File: src/rtl/shift_issue_if.sv
// -----------------------------------------------------------------------------
// shift_issue_if
// Handshake bundle for the shift issue/retire stage.
//   Issue side    : in_valid, in_ready, instr[15:0], operand[15:0]
//   Retire side   : out_valid, out_ready, result[15:0], szcv[3:0], rd[3:0],
//                   illegal
// Modports:
//   master - the upstream/writeback side (drives instructions, accepts results)
//   slave  - the shift_issue stage itself
// -----------------------------------------------------------------------------
interface shift_issue_if;
    logic        in_valid;
    logic        in_ready;
    logic [15:0] instr;
    logic [15:0] operand;

    logic        out_valid;
    logic        out_ready;
    logic [15:0] result;
    logic [3:0]  szcv;
    logic [3:0]  rd;
    logic        illegal;

    modport master (
        output in_valid, instr, operand, out_ready,
        input  in_ready, out_valid, result, szcv, rd, illegal
    );

    modport slave (
        input  in_valid, instr, operand, out_ready,
        output in_ready, out_valid, result, szcv, rd, illegal
    );
endinterface

File: src/rtl/shift_issue.sv
// -----------------------------------------------------------------------------
// shift_issue
// Issue/retire stage around the combinational 16-bit execute-path shifter.
// An instruction is accepted in IDLE, the shifter is driven from registers for
// one EXEC cycle, and the result plus SZCV flags are captured and held in HOLD
// until writeback takes them. Shift-by-zero is resolved here because the
// shifter's carry is undefined at d=0.
//
// Ports:
//   clk, rst_n        - clock (rising edge), asynchronous active-low reset
//   bus (slave)       - issue handshake (in_valid/in_ready/instr/operand) and
//                       retire handshake (out_valid/out_ready/result/szcv/rd/
//                       illegal)
//   sft_ctl[3:0]      - shifter control {2'b10, op}; zero outside EXEC
//   sft_d[3:0]        - shifter amount; zero outside EXEC
//   sft_in[15:0]      - shifter operand; zero outside EXEC
//   sft_out[15:0]     - shifter result
//   sft_szcv[3:0]     - shifter flags {S,Z,C,V}
//   flags_q[3:0]      - architectural flag register
//
// Build option:
//   SHIFT_FLAG_REG_EN - when defined, flags_q loads szcv on every legal retire;
//                       when undefined, flags_q is tied to zero.
// -----------------------------------------------------------------------------
module shift_issue (
    input  logic               clk,
    input  logic               rst_n,
    shift_issue_if.slave       bus,
    output logic [3:0]         sft_ctl,
    output logic [3:0]         sft_d,
    output logic [15:0]        sft_in,
    input  logic [15:0]        sft_out,
    input  logic [3:0]         sft_szcv,
    output logic [3:0]         flags_q
);

    typedef enum logic [1:0] {
        IDLE = 2'b00,
        EXEC = 2'b01,
        HOLD = 2'b10
    } state_t;

    state_t      state;
    logic        out_valid_q;
    logic [15:0] result_q;
    logic [3:0]  szcv_q;
    logic [3:0]  rd_q;
    logic        illegal_q;

    // Instruction bits [7:4] carry no meaning here, and V from the shifter is
    // replaced by a constant 0.
    logic unused_bits;
    assign unused_bits = ^{bus.instr[7:4], sft_szcv[0]};

    // rst_n is folded in so the stage never advertises ready while held in
    // reset, independent of the registered state.
    assign bus.in_ready  = rst_n && (state == IDLE);
    assign bus.out_valid = out_valid_q;
    assign bus.result    = result_q;
    assign bus.szcv      = szcv_q;
    assign bus.rd        = rd_q;
    assign bus.illegal   = illegal_q;

    // The shifter inputs double as the operand/op/d latches: they are loaded
    // on accept, used for capture in EXEC, and cleared on leaving EXEC.
    // NOTE: sequential state is always assigned with <= so every register
    // samples pre-edge values, regardless of statement order.
    always_ff @(posedge clk or negedge rst_n) begin
        if (!rst_n) begin
            state       <= IDLE;
            out_valid_q <= 1'b0;
            result_q    <= 16'h0000;
            szcv_q      <= 4'b0000;
            rd_q        <= 4'h0;
            illegal_q   <= 1'b0;
            sft_ctl     <= 4'h0;
            sft_d       <= 4'h0;
            sft_in      <= 16'h0000;
        end else begin
            case (state)
                IDLE: begin
                    if (bus.in_valid) begin
                        sft_ctl   <= {2'b10, bus.instr[13:12]};
                        sft_d     <= bus.instr[3:0];
                        sft_in    <= bus.operand;
                        rd_q      <= bus.instr[11:8];
                        illegal_q <= (bus.instr[15:14] != 2'b10);
                        state     <= EXEC;
                    end
                end

                EXEC: begin
                    if (illegal_q) begin
                        result_q <= sft_in;
                        szcv_q   <= 4'b0000;
                    end else if (sft_d == 4'h0) begin
                        // Bypass: the shifter's carry is undefined at d=0.
                        result_q <= sft_in;
                        szcv_q   <= {sft_in[15], (sft_in == 16'h0000), 2'b00};
                    end else begin
                        result_q <= sft_out;
                        szcv_q   <= {sft_szcv[3:1], 1'b0};
                    end
                    sft_ctl     <= 4'h0;
                    sft_d       <= 4'h0;
                    sft_in      <= 16'h0000;
                    out_valid_q <= 1'b1;
                    state       <= HOLD;
                end

                HOLD: begin
                    if (bus.out_ready) begin
                        out_valid_q <= 1'b0;
                        state       <= IDLE;
                    end
                end

                default: begin
                    out_valid_q <= 1'b0;
                    state       <= IDLE;
                end
            endcase
        end
    end

`ifdef SHIFT_FLAG_REG_EN
    always_ff @(posedge clk or negedge rst_n) begin
        if (!rst_n) begin
            flags_q <= 4'b0000;
        end else if (out_valid_q && bus.out_ready && !illegal_q) begin
            flags_q <= szcv_q;
        end
    end
`else
    assign flags_q = 4'b0000;
`endif

endmodule

File: src/flat_wrapper.sv
// flat-port wrapper written by rule: the top's interface ports become plain ports
module shift_issue_flat 
  (clk, rst_n, sft_ctl, sft_d, sft_in, sft_out, sft_szcv, flags_q, bus_in_valid, bus_instr, bus_operand, bus_out_ready, bus_in_ready, bus_out_valid, bus_result, bus_szcv, bus_rd, bus_illegal);
  shift_issue_if bus_i ();
  input  logic clk;
  input  logic rst_n;
  output logic [3:0] sft_ctl;
  output logic [3:0] sft_d;
  output logic [15:0] sft_in;
  input  logic [15:0] sft_out;
  input  logic [3:0] sft_szcv;
  output logic [3:0] flags_q;
  input wire logic [$bits(bus_i.in_valid)-1:0] bus_in_valid;
  input wire logic [$bits(bus_i.instr)-1:0] bus_instr;
  input wire logic [$bits(bus_i.operand)-1:0] bus_operand;
  input wire logic [$bits(bus_i.out_ready)-1:0] bus_out_ready;
  output wire logic [$bits(bus_i.in_ready)-1:0] bus_in_ready;
  output wire logic [$bits(bus_i.out_valid)-1:0] bus_out_valid;
  output wire logic [$bits(bus_i.result)-1:0] bus_result;
  output wire logic [$bits(bus_i.szcv)-1:0] bus_szcv;
  output wire logic [$bits(bus_i.rd)-1:0] bus_rd;
  output wire logic [$bits(bus_i.illegal)-1:0] bus_illegal;
  assign bus_i.in_valid = bus_in_valid;
  assign bus_i.instr = bus_instr;
  assign bus_i.operand = bus_operand;
  assign bus_i.out_ready = bus_out_ready;
  assign bus_in_ready = bus_i.in_ready;
  assign bus_out_valid = bus_i.out_valid;
  assign bus_result = bus_i.result;
  assign bus_szcv = bus_i.szcv;
  assign bus_rd = bus_i.rd;
  assign bus_illegal = bus_i.illegal;
  shift_issue u_core (.clk(clk), .rst_n(rst_n), .bus(bus_i), .sft_ctl(sft_ctl), .sft_d(sft_d), .sft_in(sft_in), .sft_out(sft_out), .sft_szcv(sft_szcv), .flags_q(flags_q));
endmodule
File: config.mk
export PLATFORM = asap7
export DESIGN_NAME = shift_issue_flat
export DESIGN_NICKNAME = d
export VERILOG_FILES = /design/src/rtl/shift_issue_if.sv /design/src/rtl/shift_issue.sv /design/src/flat_wrapper.sv
export SDC_FILE = /design/constraint.sdc
export NUM_CORES = 1
export LEC_CHECK = 0
export BUFFER_PORTS_ARGS = -buffer_cell BUFx2_ASAP7_75t_R
export CAP_MARGIN = 20
export CORE_MARGIN = 1.5
export CORE_UTILIZATION = 45
export CORNER = BC
export DETAILED_ROUTE_END_ITERATION = 8
export GPL_TIMING_DRIVEN = 0
export PLACE_DENSITY = 0.82
export RECOVER_POWER = 25
export SYNTH_ARGS = -nofsm -noshare
export SYNTH_HDL_FRONTEND = slang
export SYNTH_SLANG_ARGS = --single-unit
File: constraint.sdc
# times in ps, capacitances in fF
create_clock -name clk -period 210 [get_ports clk]
set_input_delay 42 -clock clk [delete_from_list [all_inputs] [get_ports clk]]
set_output_delay 42 -clock clk [all_outputs]
set_load 5 [all_outputs]
# Yosys cells after proc, flatten, opt, wreduce, memory -nomap -nowiden
# Index checks and enable logic that the tools add are counted.
# W data, S select, Z words.
totals:
  ff_bits: 52
  input_bits: 56
  out_inout_bits: 55
  word_cells: 39
op_classes:
  n_eq_ne: 5
  muxes: 15
  bitwise: 1
  reduce_logical: 9
ops:
  columns: ["cell", "n"]
  rows:
  - ["$mux W16", 3]
  - ["$pmux W16 S2", 1]
  - ["$logic_not A16 Y1", 1]
  - ["$mux W4", 4]
  - ["$pmux W4 S2", 2]
  - ["$reduce_and A2 Y1", 4]
  - ["$ne A2 B2 Y1 const B", 3]
  - ["$pmux W2 S3", 1]
  - ["$logic_not A4 Y1", 1]
  - ["$mux W2", 2]
  - ["$pmux W1 S3", 1]
  - ["$eq A2 B1 Y1 const B", 1]
  - ["$eq A2 B2 Y1 const B", 1]
  - ["$logic_not A2 Y1", 1]
  - ["$reduce_bool A2 Y1", 1]
  - ["$logic_and A1 B1 Y1", 1]
  - ["$mux W1", 1]
  - ["$not A1 Y1", 1]

# Depth between registers and ports, before layout
# Gate-level depths: netlist of the first run.
depth:
  ltp_word: 3
  ltp_mapped: 5
  ltp_nobuf: 4

# Least setup slack after synthesis of the first run
# Ideal clock, no wire load.
synth_timing:
  path_type: "register to register"
  startpoint: "register u_core.sft_d[1]"
  endpoint: "register u_core.szcv_q[2] (netlist: u_core.bus.szcv[2])"
  setup_ps: 14.9
  arrival_ps: 146.0
  required_time_ps: 195.1
  path_slack_ps: 49.1
  path_stages_with_launch: 6
  path_buffers: 2
  period_less_slack_ps: 160.9
  cell_sequence: "DFFASRHQNx1 > AND4x2 > BUFx6f > BUFx6f > AND5x1 > AO221x2"
synth_between:
  elab_chain_cells: 3
synth_lines:
  columns: ["item", "line_no", "source"]
  rows:
  - ["start: declaration", "shift_issue.sv:30", "output logic [3:0] sft_d,"]
  - ["start signal: assignment", "shift_issue.sv:84", "sft_d <= bus.instr[3:0];"]
  - ["$logic_not A4 Y1", "shift_issue.sv:96", "end else if (sft_d == 4'h0) begin"]
  - ["$mux W4", "shift_issue.sv:96", null]
  - ["$mux W4", "shift_issue.sv:93", "if (illegal_q) begin"]
  - ["end signal: assignment", "shift_issue.sv:99", "szcv_q <= {sft_in[15], (sft_in == 16'h0000), 2'b00};"]
  - ["end signal: assignment", "shift_issue.sv:102", "szcv_q <= {sft_szcv[3:1], 1'b0};"]
  - ["end: declaration", "shift_issue.sv:46", "logic [3:0] szcv_q;"]
# No other way between the ends.
# A chain may end at the register's enable or synchronous reset.

# Worst setup path in the final report of the first run
layout_timing:
  startpoint: "register u_core.illegal_q (netlist: u_core.bus.illegal)"
  endpoint: "output port bus_illegal"
layout_rtl:
  columns: ["item", "line_no", "source"]
  rows:
  - ["start: declaration", "shift_issue.sv:48", "logic illegal_q;"]
  - ["start signal: assignment", "shift_issue.sv:87", "illegal_q <= (bus.instr[15:14] != 2'b10);"]
  - ["end: declaration", "flat_wrapper.sv:22", "output wire logic [$bits(bus_i.illegal)-1:0] bus_illegal;"]
# No word-level cell between the ends.

==> results of run 1 <==
[final cells by class]
type,instances,area [um2],area share
tap,62,1.81,0.0389
sequential,50,19.0,0.408
clock buffer,6,0.437,0.00942
multi-input combinational,106,11.4,0.245
timing repair buffer,99,7.23,0.156
clock inverter,2,0.160,0.00345
inverter,53,2.36,0.0509
buffer,19,1.68,0.0361
tie,56,2.45,0.0527
[synthesized netlist by cell type, drive strengths merged]
library cell	number
INV	53
DFFASRHQN	50
AO22	22
BUF	20
OR3	18
OA211	17
OR4	16
AO21	8
AND2	7
AND3	4
AND4	3
AND5	3
NAND2	2
NOR2	2
OA21	2
AO221	1
OAI21	1
TIEHI	1
TIELO	1
[critical path: stages, from the launching register on]
cell	delay, ps
DFFASRHQNx1	56
INVx3	25
BUFx2	27
[power breakdown]
part | switching [mW] | leakage, nW | internal, mW
combinational | 0.746 | 13.8 | 0.501
clock | 0.117 | 0.375 | 0.0449
sequential | 0.0742 | 5.71 | 0.608
total | 0.937 | 19.9 | 1.15
[layer usage]
layer / track usage / up-vias / share of wire
M7: 0 / - / 0
M4: 0.0308 / 65 / 0.12
M5: 0.0393 / 0 / 0.088
M3: 0.146 / 215 / 0.45
M6: 0 / 0 / 0
M2: 0.157 / 1449 / 0.34
M1: - / 1040 / -
[worst max-delay path by stage]
stage	from	endpoint	slack, ps
after global routing	u_core.state[1]	bus_in_ready	11
final	u_core.bus.illegal	bus_illegal	16
after global placement	rst_n	bus_in_ready	4
after detailed placement	rst_n	bus_in_ready	0.2
after floorplan	u_core.sft_d[1]	u_core.bus.szcv[2]	49
after CTS	rst_n	bus_in_ready	0.2
[cells in the final DEF, fill, tap and decap left out, types with 2 or more instances in the layout]
master | netlist | final
BUFx2 | 12 | 115
INVx1 | 51 | 51
DFFASRHQNx1 | 50 | 50
TIEHIx1 | 1 | 50
AO22x1 | 22 | 22
OR3x1 | 18 | 18
OA211x2 | 17 | 17
OR4x1 | 16 | 16
AO21x1 | 8 | 8
AND2x2 | 7 | 7
BUFx3 | 5 | 6
TIELOx1 | 1 | 6
AND3x1 | 4 | 4
BUFx6f | 3 | 3
AND5x1 | 3 | 3
INVx3 | 1 | 2
AND4x1 | 2 | 2
OA21x2 | 2 | 2
[repair_timing]
item                                    in CTS  in global routing
endpoints found under the setup margin       1                  1
gates resized for setup                      0                  1
gates cloned                                 0                  0
[cells by family after synthesis]
family / after synthesis
other cells: 2
flops: 50
simple gates: 55
buf+inv: 73
compound gates: 51
[state kept, by name, indices dropped and copies added, names as in the netlist]
name	count
u_core.bus.out_valid	1
u_core.bus.rd	4
u_core.sft_d	4
u_core.bus.result	16
u_core.sft_in	16
u_core.bus.szcv	3
u_core.bus.illegal	1
u_core.sft_ctl	3
u_core.state	2
[stage by stage]
step | cells | hold WS (ps) | util | power [mW]
final | 453 | 6.95 | 0.638 | 2.09
after global routing | 453 | 3.85 | 0.638 | 2.16
after CTS | 453 | 6.33 | 0.638 | 2.10
after detailed placement | 446 | 47.7 | 0.631 | 1.95
after global placement | 446 | 47.7 | 0.631 | 1.94
after floorplan | 285 | 25.1 | - | 1.63
==> results.md, run 1 <==
Run status:
- The flow ran to the end, and the final reports show no timing, DRC or antenna violations.

Timing:
- The final-report max-slew violation count is 0.
- The maximum clock rate is 5160 MHz.
- The final setup violation count is 0.
- The transition time of the tightest slew-check pin is 127 ps.
- Setup slack on the critical path of the routed design comes to 16.2 ps.
- The total negative slack for setup checks is 0 ps.
- The hold violation total from the final report is 0.
- Between clock sinks in the finished design, the worst skew comes to 4.74 ps.
- Of the available clock period, the critical path in the final layout requires 0.923.
- Setup repair after global routing left no endpoint under its margin.
- The routed design could run at a clock period as short as 194 ps.
- Measured against its own limit, the worst slew margin works out to 0.604.

Global routing:
- For this run the aggregate overflow at the end of global routing stands at 0.
- The pin count of the biggest net entering global routing is 52.
- Across every metal layer, demand over resource in global routing totals 0.0757.
- The first-pass GRT wire length is 1340 um.
- The number of global-route vias before repair came to 2661.

Routing:
- The detailed-routing wirelength on M2 is 293 um.
- The detailed-route wire length per cell is 1.88 um.
- The via density per instance is 6.11.
- Wire segments on M4 add up to 100 um in the final route.
- The pre-antenna-repair detailed-routing pass consisted of 3 iterations.
- The total routed wirelength is 853 um.
- The first routing iteration left 73 violations.
- The detailed router placed 2769 vias in this run.
- The M3 wire length is 384 um.
- In the routed design, unresolved DRC markers number 0.
- In this run the remaining antenna-violating nets after routing total 0.

Finish:
- The count of nets after finishing is 446.
- The cell area after layout is 46.4 um2.
- The layout overhead on the synthesized area is 34.6%.
- The share of final-layout standard cells stronger than drive strength 1 is 0.404.
- Counting the fill cells in the layout gives 413.
- The repair_antennas step left the layout with diodes totalling 0.

Floorplan:
- The die area is 138 um2.
- The number of I/O pins is 111.
- The height of the chip is 11.8 um.
- The floorplan core area is 72.8 um2.
- The die is 11.8 um wide.
- Row generation in the floorplan step produced 31 rows.
- For this configuration, the core starts out at a cell density of 0.474.

Power:
- In this run the power density over the cells is 45000 nW/um2.
- For this design the static power due to leakage is 19.9 nW.
- IR analysis of the VDD net gives a maximum drop of 8940 uV.

Setup path:
- The worst setup path is captured at an output pin.
- The worst register-to-register path has a depth of 5.
- The worst register-to-register path begins at u_core.bus.illegal.
- Along the worst path, the maximum fanout reaches 19.
- The critical path arrival is 152 ps.
- The setup check on the worst reg-to-reg path leaves a slack of 33 ps.
- The launching element type of the critical path is a flop.
- The startpoint-to-endpoint class of the critical path is flop to output pin.
- The endpoint of the worst register-to-register path is u_core.bus.result[9].
- STA puts the critical path data required time at 168 ps.

Synth:
- After synthesis the cells add up to 34.5 um2.
- The largest family of logic cells by synthesized area is compound AO/OA/AOI/OAI gates.
- The post-synthesis average cell area is 0.149 um2.
- The share of synthesized area occupied by flip-flops and latches is 0.549.
- After synthesis the netlist holds a flip-flop and latch count of 50.
- The number of instances in the synthesized netlist is 231.
- The xor/xnor share of the synthesized area is 0.
- Yosys attributes the largest share of cell area to DFFASRHQNx1 55%, AO22x1 8.4%, INVx1 6.5%.
- The share of synthesized area in the top cell type comes to 0.549.
- The fraction of the mapped netlist area in adder cells is 0.
- The post-synthesis compound-gate area fraction is 0.175.
- The warning count from the yosys run is 1.
- Counting distinct cell types in the post-synthesis netlist gives 26.
- The biggest area contributor in the post-synthesis netlist is DFFASRHQNx1.
- Of the total synthesized cell area, the portion taken by AND, OR, NAND and NOR gates is 0.154.

Placement:
- The standard cell area after detailed placement is 45.9 um2.
- At the end of routability-driven placement, the weighted congestion stood at 0.572.
- The final HPWL from detailed placement is 695 um.
- The quantity of I/O buffers inserted on ports is 99.
- Before CTS, the worst setup slack after placement is 0.190 ps.

Clock network:
- The clock passes through at most 2 buffers.
- The number of hold buffers added after cts is 0.
- Clock-pin slew was measured on the worst setup and hold paths at 34 ps.
- The cell sitting at the root of the clock tree is a BUFx2.
- The number of sinks on the clock net is 50.
- The number of H-tree levels is 2.
- Clock latency on the worst-skew pair, taken at its later pin, is 43 ps.
- After clock tree synthesis, the setup repair step added 0 buffers.
- The TritonCTS clock tree is built.
- The clock buffer count from CTS is 5.

Hold path:
- The end point of the most critical hold path is u_core.sft_in[9].
- The cell depth of the worst hold path is 2.
- The critical hold path startpoint is bus_operand[9].
- The classification of the worst-slack hold path is input pin to flop.

Job:
- The max-cap violation count is 0.
(Power assumes the default switching activity.)
==> run 2: changes to the inputs <==
--- a/config.mk
+++ b/config.mk
@@ -7,13 +7,13 @@
 export LEC_CHECK = 0
 export BUFFER_PORTS_ARGS = -buffer_cell BUFx2_ASAP7_75t_R
 export CAP_MARGIN = 20
-export CORE_MARGIN = 1.5
+export CORE_MARGIN = 1
 export CORE_UTILIZATION = 45
 export CORNER = BC
 export DETAILED_ROUTE_END_ITERATION = 8
 export GPL_TIMING_DRIVEN = 0
 export PLACE_DENSITY = 0.82
-export RECOVER_POWER = 25
+export RECOVER_POWER = 50
 export SYNTH_ARGS = -nofsm -noshare
 export SYNTH_HDL_FRONTEND = slang
 export SYNTH_SLANG_ARGS = --single-unit
==> run 2 against run 1 <==
Hold slack worse by 0.31 ps; first-iteration DRC count decreased by 33%; sequential cell count unchanged; global-route usage increased by 1.1 points; critical path depth is 1 higher; sequential share of layout area hardly changed; clock-buffer cell count shrank 1; wire length decreased by 5.6%; largest power group unchanged; non-clock buffer count is the same; register-to-register slack got worse by 16 ps; highest routed layer unchanged.
==> results.md, run 2 (synthesis gave the netlist of run 1 again) <==
Routing:
- The post-detailed-route DRC marker count came to 0 (unchanged).
- The starting DRC count in detailed routing is 49 (was 73).
- The detailed-route wire length per cell is 1.77 um (was 1.88 um).
- The remaining antenna violation count after routing is 0 (unchanged).
- The routed via count is 2772 (was 2769).
- The via density per instance came to 6.09 (was 6.11).
- The total routed wirelength was 805 um (was 853 um).
- The first-pass detailed-route iteration total was 3 (unchanged).

Placement:
- The quantity of I/O buffers inserted on ports was 99 (unchanged).
- The final HPWL from detailed placement is 648 um (was 695 um).
- The global placement routability congestion came to 0.581 (was 0.572).
- The standard cell area after detailed placement was 46.0 um2 (was 45.9 um2).
- The total instance count after detailed placement is 448 (was 446).

Floorplan:
- The width of the die is 10.8 um (was 11.8 um).
- The die area is 116 um2 (was 138 um2).
- The number of I/O pins was 111 (unchanged).
- The effective utilization at floorplan is 0.459 (was 0.474).
- The floorplan core area is 75.1 um2 (was 72.8 um2).
- The standard-cell row count came to 32 (was 31).
- The height of the chip is 10.8 um (was 11.8 um).

Setup path:
- The largest fanout of any net on the critical path is 9 (was 19).
- The top cell family by delay on the critical path is flip-flops (unchanged).
- The data required time of the worst path is 168 ps (about the same).
- The critical path arrival was 153 ps (was 152 ps).
- The count of buffer and inverter cells on the critical path is 2 (unchanged).
- The launching element type of the critical path was a flop (unchanged).
- The longest individual stage delay on the worst path is 45 ps (was 56 ps).
- Worst-path cell chain: BUFx2 -> AND3x1 -> BUFx2 (was INVx3 -> BUFx2).
- The most numerous cell on the critical path is BUFx2.
- The endpoint type of the worst setup path is an output pin (unchanged).
- The cell with the biggest individual delay on the critical path is DFFASRHQNx1 (unchanged).
- The startpoint-to-endpoint class of the critical path is flop to output pin (unchanged).

Global routing:
- The global route total overflow is 0 (unchanged).
- The all-layer global routing usage is 0.0862 (was 0.0757).
- The pin count of the biggest net entering global routing is 52 (unchanged).
- The first-pass GRT wire length is 1240 um (was 1340 um).
- The number of global-route vias before repair was 2682 (was 2661).

Power:
- The peak supply drop came to 8530 uV (was 8940 uV).
- The switching power was 0.932 mW (was 0.937 mW).
- The switching fraction of total power is 0.448 (about the same).
- The combinational share of power is 0.594 (was 0.596).
- The total internal power is 1.15 mW (about the same).
- The sequential share of power is 0.328 (was 0.326).
- The leakage dissipation is 19.7 nW (was 19.9 nW).
- The share of total power in the clock network is 0.078 (was 0.077).
- The ratio of total power to cell area is 44800 nW/um2 (was 45000 nW/um2).

Clock network:
- The number of H-tree levels is 2 (unchanged).
- The clock root buffer is BUFx2 (unchanged).
- The number of hold buffers added after cts is 0 (unchanged).
- The number of buffers added for setup after CTS is 0 (unchanged).
- The number of sinks on the clock net is 50 (unchanged).
- The clock insertion delay at the later pin of the skew report is 43 ps (about the same).
- The TritonCTS clock tree is built (unchanged).
- The clock transition at the register clock pins on the worst setup and hold paths after CTS is 35 ps (was 34 ps).
- The maximum root-to-sink buffer count was 2 (unchanged).
- The clock buffer count from CTS is 5 (unchanged).

Finish:
- The final cell count without fillers is 455 (was 453).
- The most frequent standard cell in the layout excluding fill and tap cells is BUFx2 (unchanged).
- The layout overhead on the synthesized area is 34.4% (was 34.6%).
- The count of nets after finishing was 446 (unchanged).
- The share of final-layout standard cells stronger than drive strength 1 was 0.399 (was 0.404).
- Most frequent cells in the layout: 117 x BUFx2, 52 x INVx1, 50 x DFFASRHQNx1, 50 x TIEHIx1, 22 x AO22x1 (was 115 x BUFx2, 51 x INVx1, 50 x DFFASRHQNx1, 50 x TIEHIx1, 22 x AO22x1).
- The cell area after layout is 46.4 um2 (about the same).
- The number of antenna cells inserted is 0 (unchanged).

Timing:
- The final-report max-slew violation count is 0 (unchanged).
- The hold violation total from the final report came to 0 (unchanged).
- The total negative slack for setup checks is 0 ps (unchanged).
- The minimum period implied by the final worst setup slack is 195 ps (was 194 ps).
- The final setup violation count came to 0 (unchanged).
- The share of the clock period used by the worst path came to 0.927 (was 0.923).
- The transition time of the tightest slew-check pin was 120 ps (was 127 ps).
- The setup clock skew after layout is 4.94 ps (was 4.74 ps).
- The worst slew slack as a fraction of its limit is 0.624 (was 0.604).
- RSZ-0062 raised after global routing: false (unchanged).
- The maximum clock rate was 5130 MHz (was 5160 MHz).

Hold path:
- The classification of the worst-slack hold path is input pin to flop (unchanged).

Job:
- The max-cap violation count was 0 (unchanged).

Run status:
- Result of the run: complete, no violations (unchanged).
==> run 2: power groups by stage <==
stage	registers, mW	clock network (mW)	logic, mW
floorplan	0.685	0	0.942
global placement	0.691	0	1.24
detailed placement	0.697	0	1.25
CTS	0.684	0.166	1.25
global route	0.691	0.176	1.28
finish	0.682	0.162	1.23
==> run 2: final cells by class <==
type | instances | area, um2
Fill cell | 417 | 28.7
Sequential cell | 50 | 19.0
Multi-Input combinational cell | 106 | 11.3
Timing Repair Buffer | 99 | 7.23
Tie cell | 56 | 2.45
Inverter | 53 | 2.35
Tap cell | 64 | 1.87
Buffer | 19 | 1.63
Clock buffer | 5 | 0.365
Clock inverter | 3 | 0.248
==> run 2: final timing paths <==
path / from / endpoint / slack [ps] / cells past startpoint
setup / recovery: u_core.state[1] / bus_in_ready / 15 / 3
hold / removal: bus_instr[2] / u_core.sft_d[2] / 7 / 2
setup reg to reg: u_core.state[0] / u_core.bus.result[10] / 17 / 5
hold reg to reg: u_core.bus.rd[1] / u_core.bus.rd[1] / 48 / 2
max in group asynchronous: rst_n / u_core.bus.result[10] / 168 / 1
min in group asynchronous: rst_n / u_core.sft_in[5] / 8 / 1
==> run 2: stage by stage <==
step / util / hold slack (ps) / power (mW) / setup WS (ps)
after floorplan: - / 25.1 / 1.63 / 49.1
after global placement: 0.612 / 47.7 / 1.93 / 1.57
after detailed placement: 0.612 / 47.8 / 1.94 / 0.201
after CTS: 0.619 / 6.03 / 2.10 / 0.272
after global routing: 0.618 / 3.30 / 2.15 / 8.34
final: 0.618 / 6.64 / 2.08 / 15.2
==> run 2: routing by layer <==
| layer | track usage | share of wire | up-vias | routed length [um] |
|---|---|---|---|---|
| M7 | 0 | 0 | - | 0 |
| M6 | 0 | 0 | 0 | 0 |
| M5 | 0.0410 | 0.075 | 0 | 60 |
| M4 | 0.0391 | 0.12 | 62 | 100 |
| M3 | 0.166 | 0.46 | 209 | 372 |
| M2 | 0.180 | 0.34 | 1461 | 272 |
| M1 | - | - | 1040 | - |
==> run 2: what timing repair did <==
item	in CTS	in global routing
resized for setup	0	1
endpoints found under the setup margin	1	1
gates cloned	0	0
pin swaps	0	0
==> run 3: changes to the inputs <==
==> constraint.sdc (replaced) <==
# times in ps, capacitances in fF
create_clock -name clk -period 220 [get_ports clk]
set_input_delay 44 -clock clk [delete_from_list [all_inputs] [get_ports clk]]
set_output_delay 44 -clock clk [all_outputs]
set_load 5 [all_outputs]
==> run 3 against run 2 <==
Sequential share of layout area stayed put; critical path depth is 1 lower; die area unchanged; global-route usage about the same; first-iteration DRC count is 16% lower; clock-buffer cell count is the same; critical path type unchanged; highest routed layer unchanged.
==> results.md, run 3 (synthesis gave the netlist of run 1 again) <==
Clock network:
- The clock insertion delay at the later pin of the skew report is 43 ps (about the same).
- The clock buffer count from CTS was 5 (unchanged).
- The number of sinks on the clock net was 50 (unchanged).
- The TritonCTS clock tree is built (unchanged).
- The clock root buffer is BUFx2 (unchanged).
- The number of H-tree levels is 2 (unchanged).
- The number of hold buffers added after cts was 0 (unchanged).
- The clock transition at the register clock pins on the worst setup and hold paths after CTS is 35 ps (about the same).
- The maximum root-to-sink buffer count is 2 (unchanged).

Setup path:
- The cell with the biggest individual delay on the critical path is DFFASRHQNx1 (unchanged).
- The count of buffer and inverter cells on the critical path is 2 (unchanged).
- The data required time of the worst path is 176 ps (was 168 ps).
- The number of cells on the worst reg-to-reg path is 5 (unchanged).
- The top cell family by delay on the critical path is flip-flops (unchanged).
- The launching element type of the critical path was a flop (unchanged).
- The largest fanout of any net on the critical path is 19 (was 9).
- The critical path arrival is 153 ps (about the same).
- The number of cells on the critical path is 2 (was 3).
- The endpoint type of the worst setup path is an output pin (unchanged).
- Worst-path cell chain: INVx3 -> BUFx2 (was BUFx2 -> AND3x1 -> BUFx2).
- The startpoint-to-endpoint class of the critical path is flop to output pin (unchanged).
- The longest individual stage delay on the worst path was 55 ps (was 45 ps).

Hold path:
- The classification of the worst-slack hold path is input pin to flop (unchanged).
- The cell depth of the worst hold path is 2 (unchanged).

Global routing:
- The all-layer global routing usage is 0.0864 (was 0.0862).
- The number of global-route vias before repair is 2680 (was 2682).
- The pin count of the biggest net entering global routing is 52 (unchanged).
- The global route total overflow came to 0 (unchanged).
- The first-pass GRT wire length is 1240 um (about the same).

Power:
- The total internal power is 1.09 mW (was 1.15 mW).
- The peak supply drop is 8150 uV (was 8530 uV).
- The final total power came to 1.98 mW (was 2.08 mW).
- The switching power is 0.890 mW (was 0.932 mW).
- The combinational share of power is 0.594 (about the same).
- The share of total power in the clock network was 0.078 (about the same).
- The leakage dissipation is 19.7 nW (unchanged).
- The sequential share of power was 0.328 (about the same).
- The switching fraction of total power is 0.449 (was 0.448).
- The ratio of total power to cell area is 42800 nW/um2 (was 44800 nW/um2).

Floorplan:
- The effective utilization at floorplan is 0.459 (unchanged).
- The height of the chip is 10.8 um (unchanged).
- The width of the die is 10.8 um (unchanged).
- The floorplan core area is 75.1 um2 (unchanged).
- The die area is 116 um2 (unchanged).
- The standard-cell row count is 32 (unchanged).
- The number of I/O pins is 111 (unchanged).

Finish:
- The number of antenna cells inserted is 0 (unchanged).
- The layout overhead on the synthesized area was 34.4% (unchanged).
- Most frequent cells in the layout: 117 x BUFx2, 52 x INVx1, 50 x DFFASRHQNx1, 50 x TIEHIx1, 22 x AO22x1 (unchanged).
- The count of nets after finishing was 446 (unchanged).
- The most frequent standard cell in the layout excluding fill and tap cells was BUFx2 (unchanged).
- The number of fill cells in the layout was 417 (unchanged).
- The share of final-layout standard cells stronger than drive strength 1 was 0.399 (unchanged).

Routing:
- The remaining antenna violation count after routing was 0 (unchanged).
- The post-detailed-route DRC marker count is 0 (unchanged).
- The detailed-route wire length per cell is 1.78 um (was 1.77 um).
- The starting DRC count in detailed routing is 41 (was 49).
- The total routed wirelength is 808 um (was 805 um).
- The via density per instance is 6.09 (about the same).
- The routed via count was 2770 (was 2772).
- The first-pass detailed-route iteration total came to 3 (unchanged).

Timing:
- The hold violation total from the final report is 0 (unchanged).
- The total negative slack for setup checks was 0 ps (unchanged).
- The transition time of the tightest slew-check pin is 120 ps (about the same).
- The final setup violation count is 0 (unchanged).
- The worst hold slack is 8.54 ps (was 6.64 ps).
- The final-report max-slew violation count is 0 (unchanged).
- The worst slew slack as a fraction of its limit is 0.626 (was 0.624).
- Of the available clock period, the critical path in the final layout requires 0.897.
- Based on the critical path, the design can be clocked at up to 5070 MHz.
- The setup clock skew after layout is 5.01 ps (was 4.94 ps).
- RSZ-0062 raised after global routing: false (unchanged).
- The minimum period implied by the final worst setup slack is 197 ps.

Placement:
- The global placement routability congestion is 0.581 (unchanged).
- The final HPWL from detailed placement is 648 um (unchanged).
- The quantity of I/O buffers inserted on ports is 99 (unchanged).

Job:
- The max-cap violation count is 0 (unchanged).

Run status:
- Result of the run: complete, no violations (unchanged).
-- run 3: cell counts in the layout (fill, tap and decap cells not counted) --
No cell type changed its count.
-- run 3: power groups by stage --
stage               clock [mW]  combinational (mW)  sequential [mW]
floorplan                    0               0.899            0.654
global placement             0                1.18            0.660
detailed placement           0                1.19            0.665
CTS                      0.158                1.19            0.653
global route             0.168                1.22            0.660
finish                   0.155                1.18            0.651
-- run 3: metrics by stage --
step                      cells  utilization  cell area, um2  setup WS [ps]
final                       455        0.618            46.4           22.8
after global routing        455        0.618            46.4           16.5
after detailed placement    448        0.612            46.0           6.20
after global placement      448        0.612            46.0           7.57
after CTS                   456        0.620            46.6           4.78
after floorplan             285            -            36.9           59.1
-- run 3: repair_timing --
item                                   in CTS  in global routing
endpoints found under the hold margin       0                  0
setup endpoints to repair                   0                  2
setup buffers                               0                  0
gates resized for setup                     0                  1
-- run 3: layer usage --
metal / track usage / up-vias / routed length, um
M1: - / 1040 / -
M7: 0 / - / 0
M5: 0.0410 / 0 / 59
M4: 0.0391 / 60 / 100
M6: 0 / 0 / 0
M3: 0.167 / 213 / 374
M2: 0.181 / 1457 / 274
-- run 3: path summary, 6_finish.rpt --
path                                    startpoint                     to  slack [ps]
worst max-delay path            u_core.bus.illegal            bus_illegal          23
worst min-delay path                  bus_instr[2]        u_core.sft_d[2]           9
worst max register to register     u_core.state[0]  u_core.bus.result[10]          27
worst min register to register    u_core.bus.rd[1]       u_core.bus.rd[1]          48
max in group asynchronous                    rst_n  u_core.bus.result[10]         176
min in group asynchronous                    rst_n       u_core.sft_in[5]          10
-- run 3: area by class of cell --
class	instances	area [um2]	share of cell area
plain buffers	19	1.63	0.0352
clock buffers	5	0.365	0.00786
clock inverters	3	0.248	0.00534
inverters	53	2.35	0.0506
multi-input cells	106	11.3	0.244
flip-flops and latches	50	19.0	0.409
well taps	64	1.87	0.0402
tie cells	56	2.45	0.0528
repair buffers	99	7.23	0.156
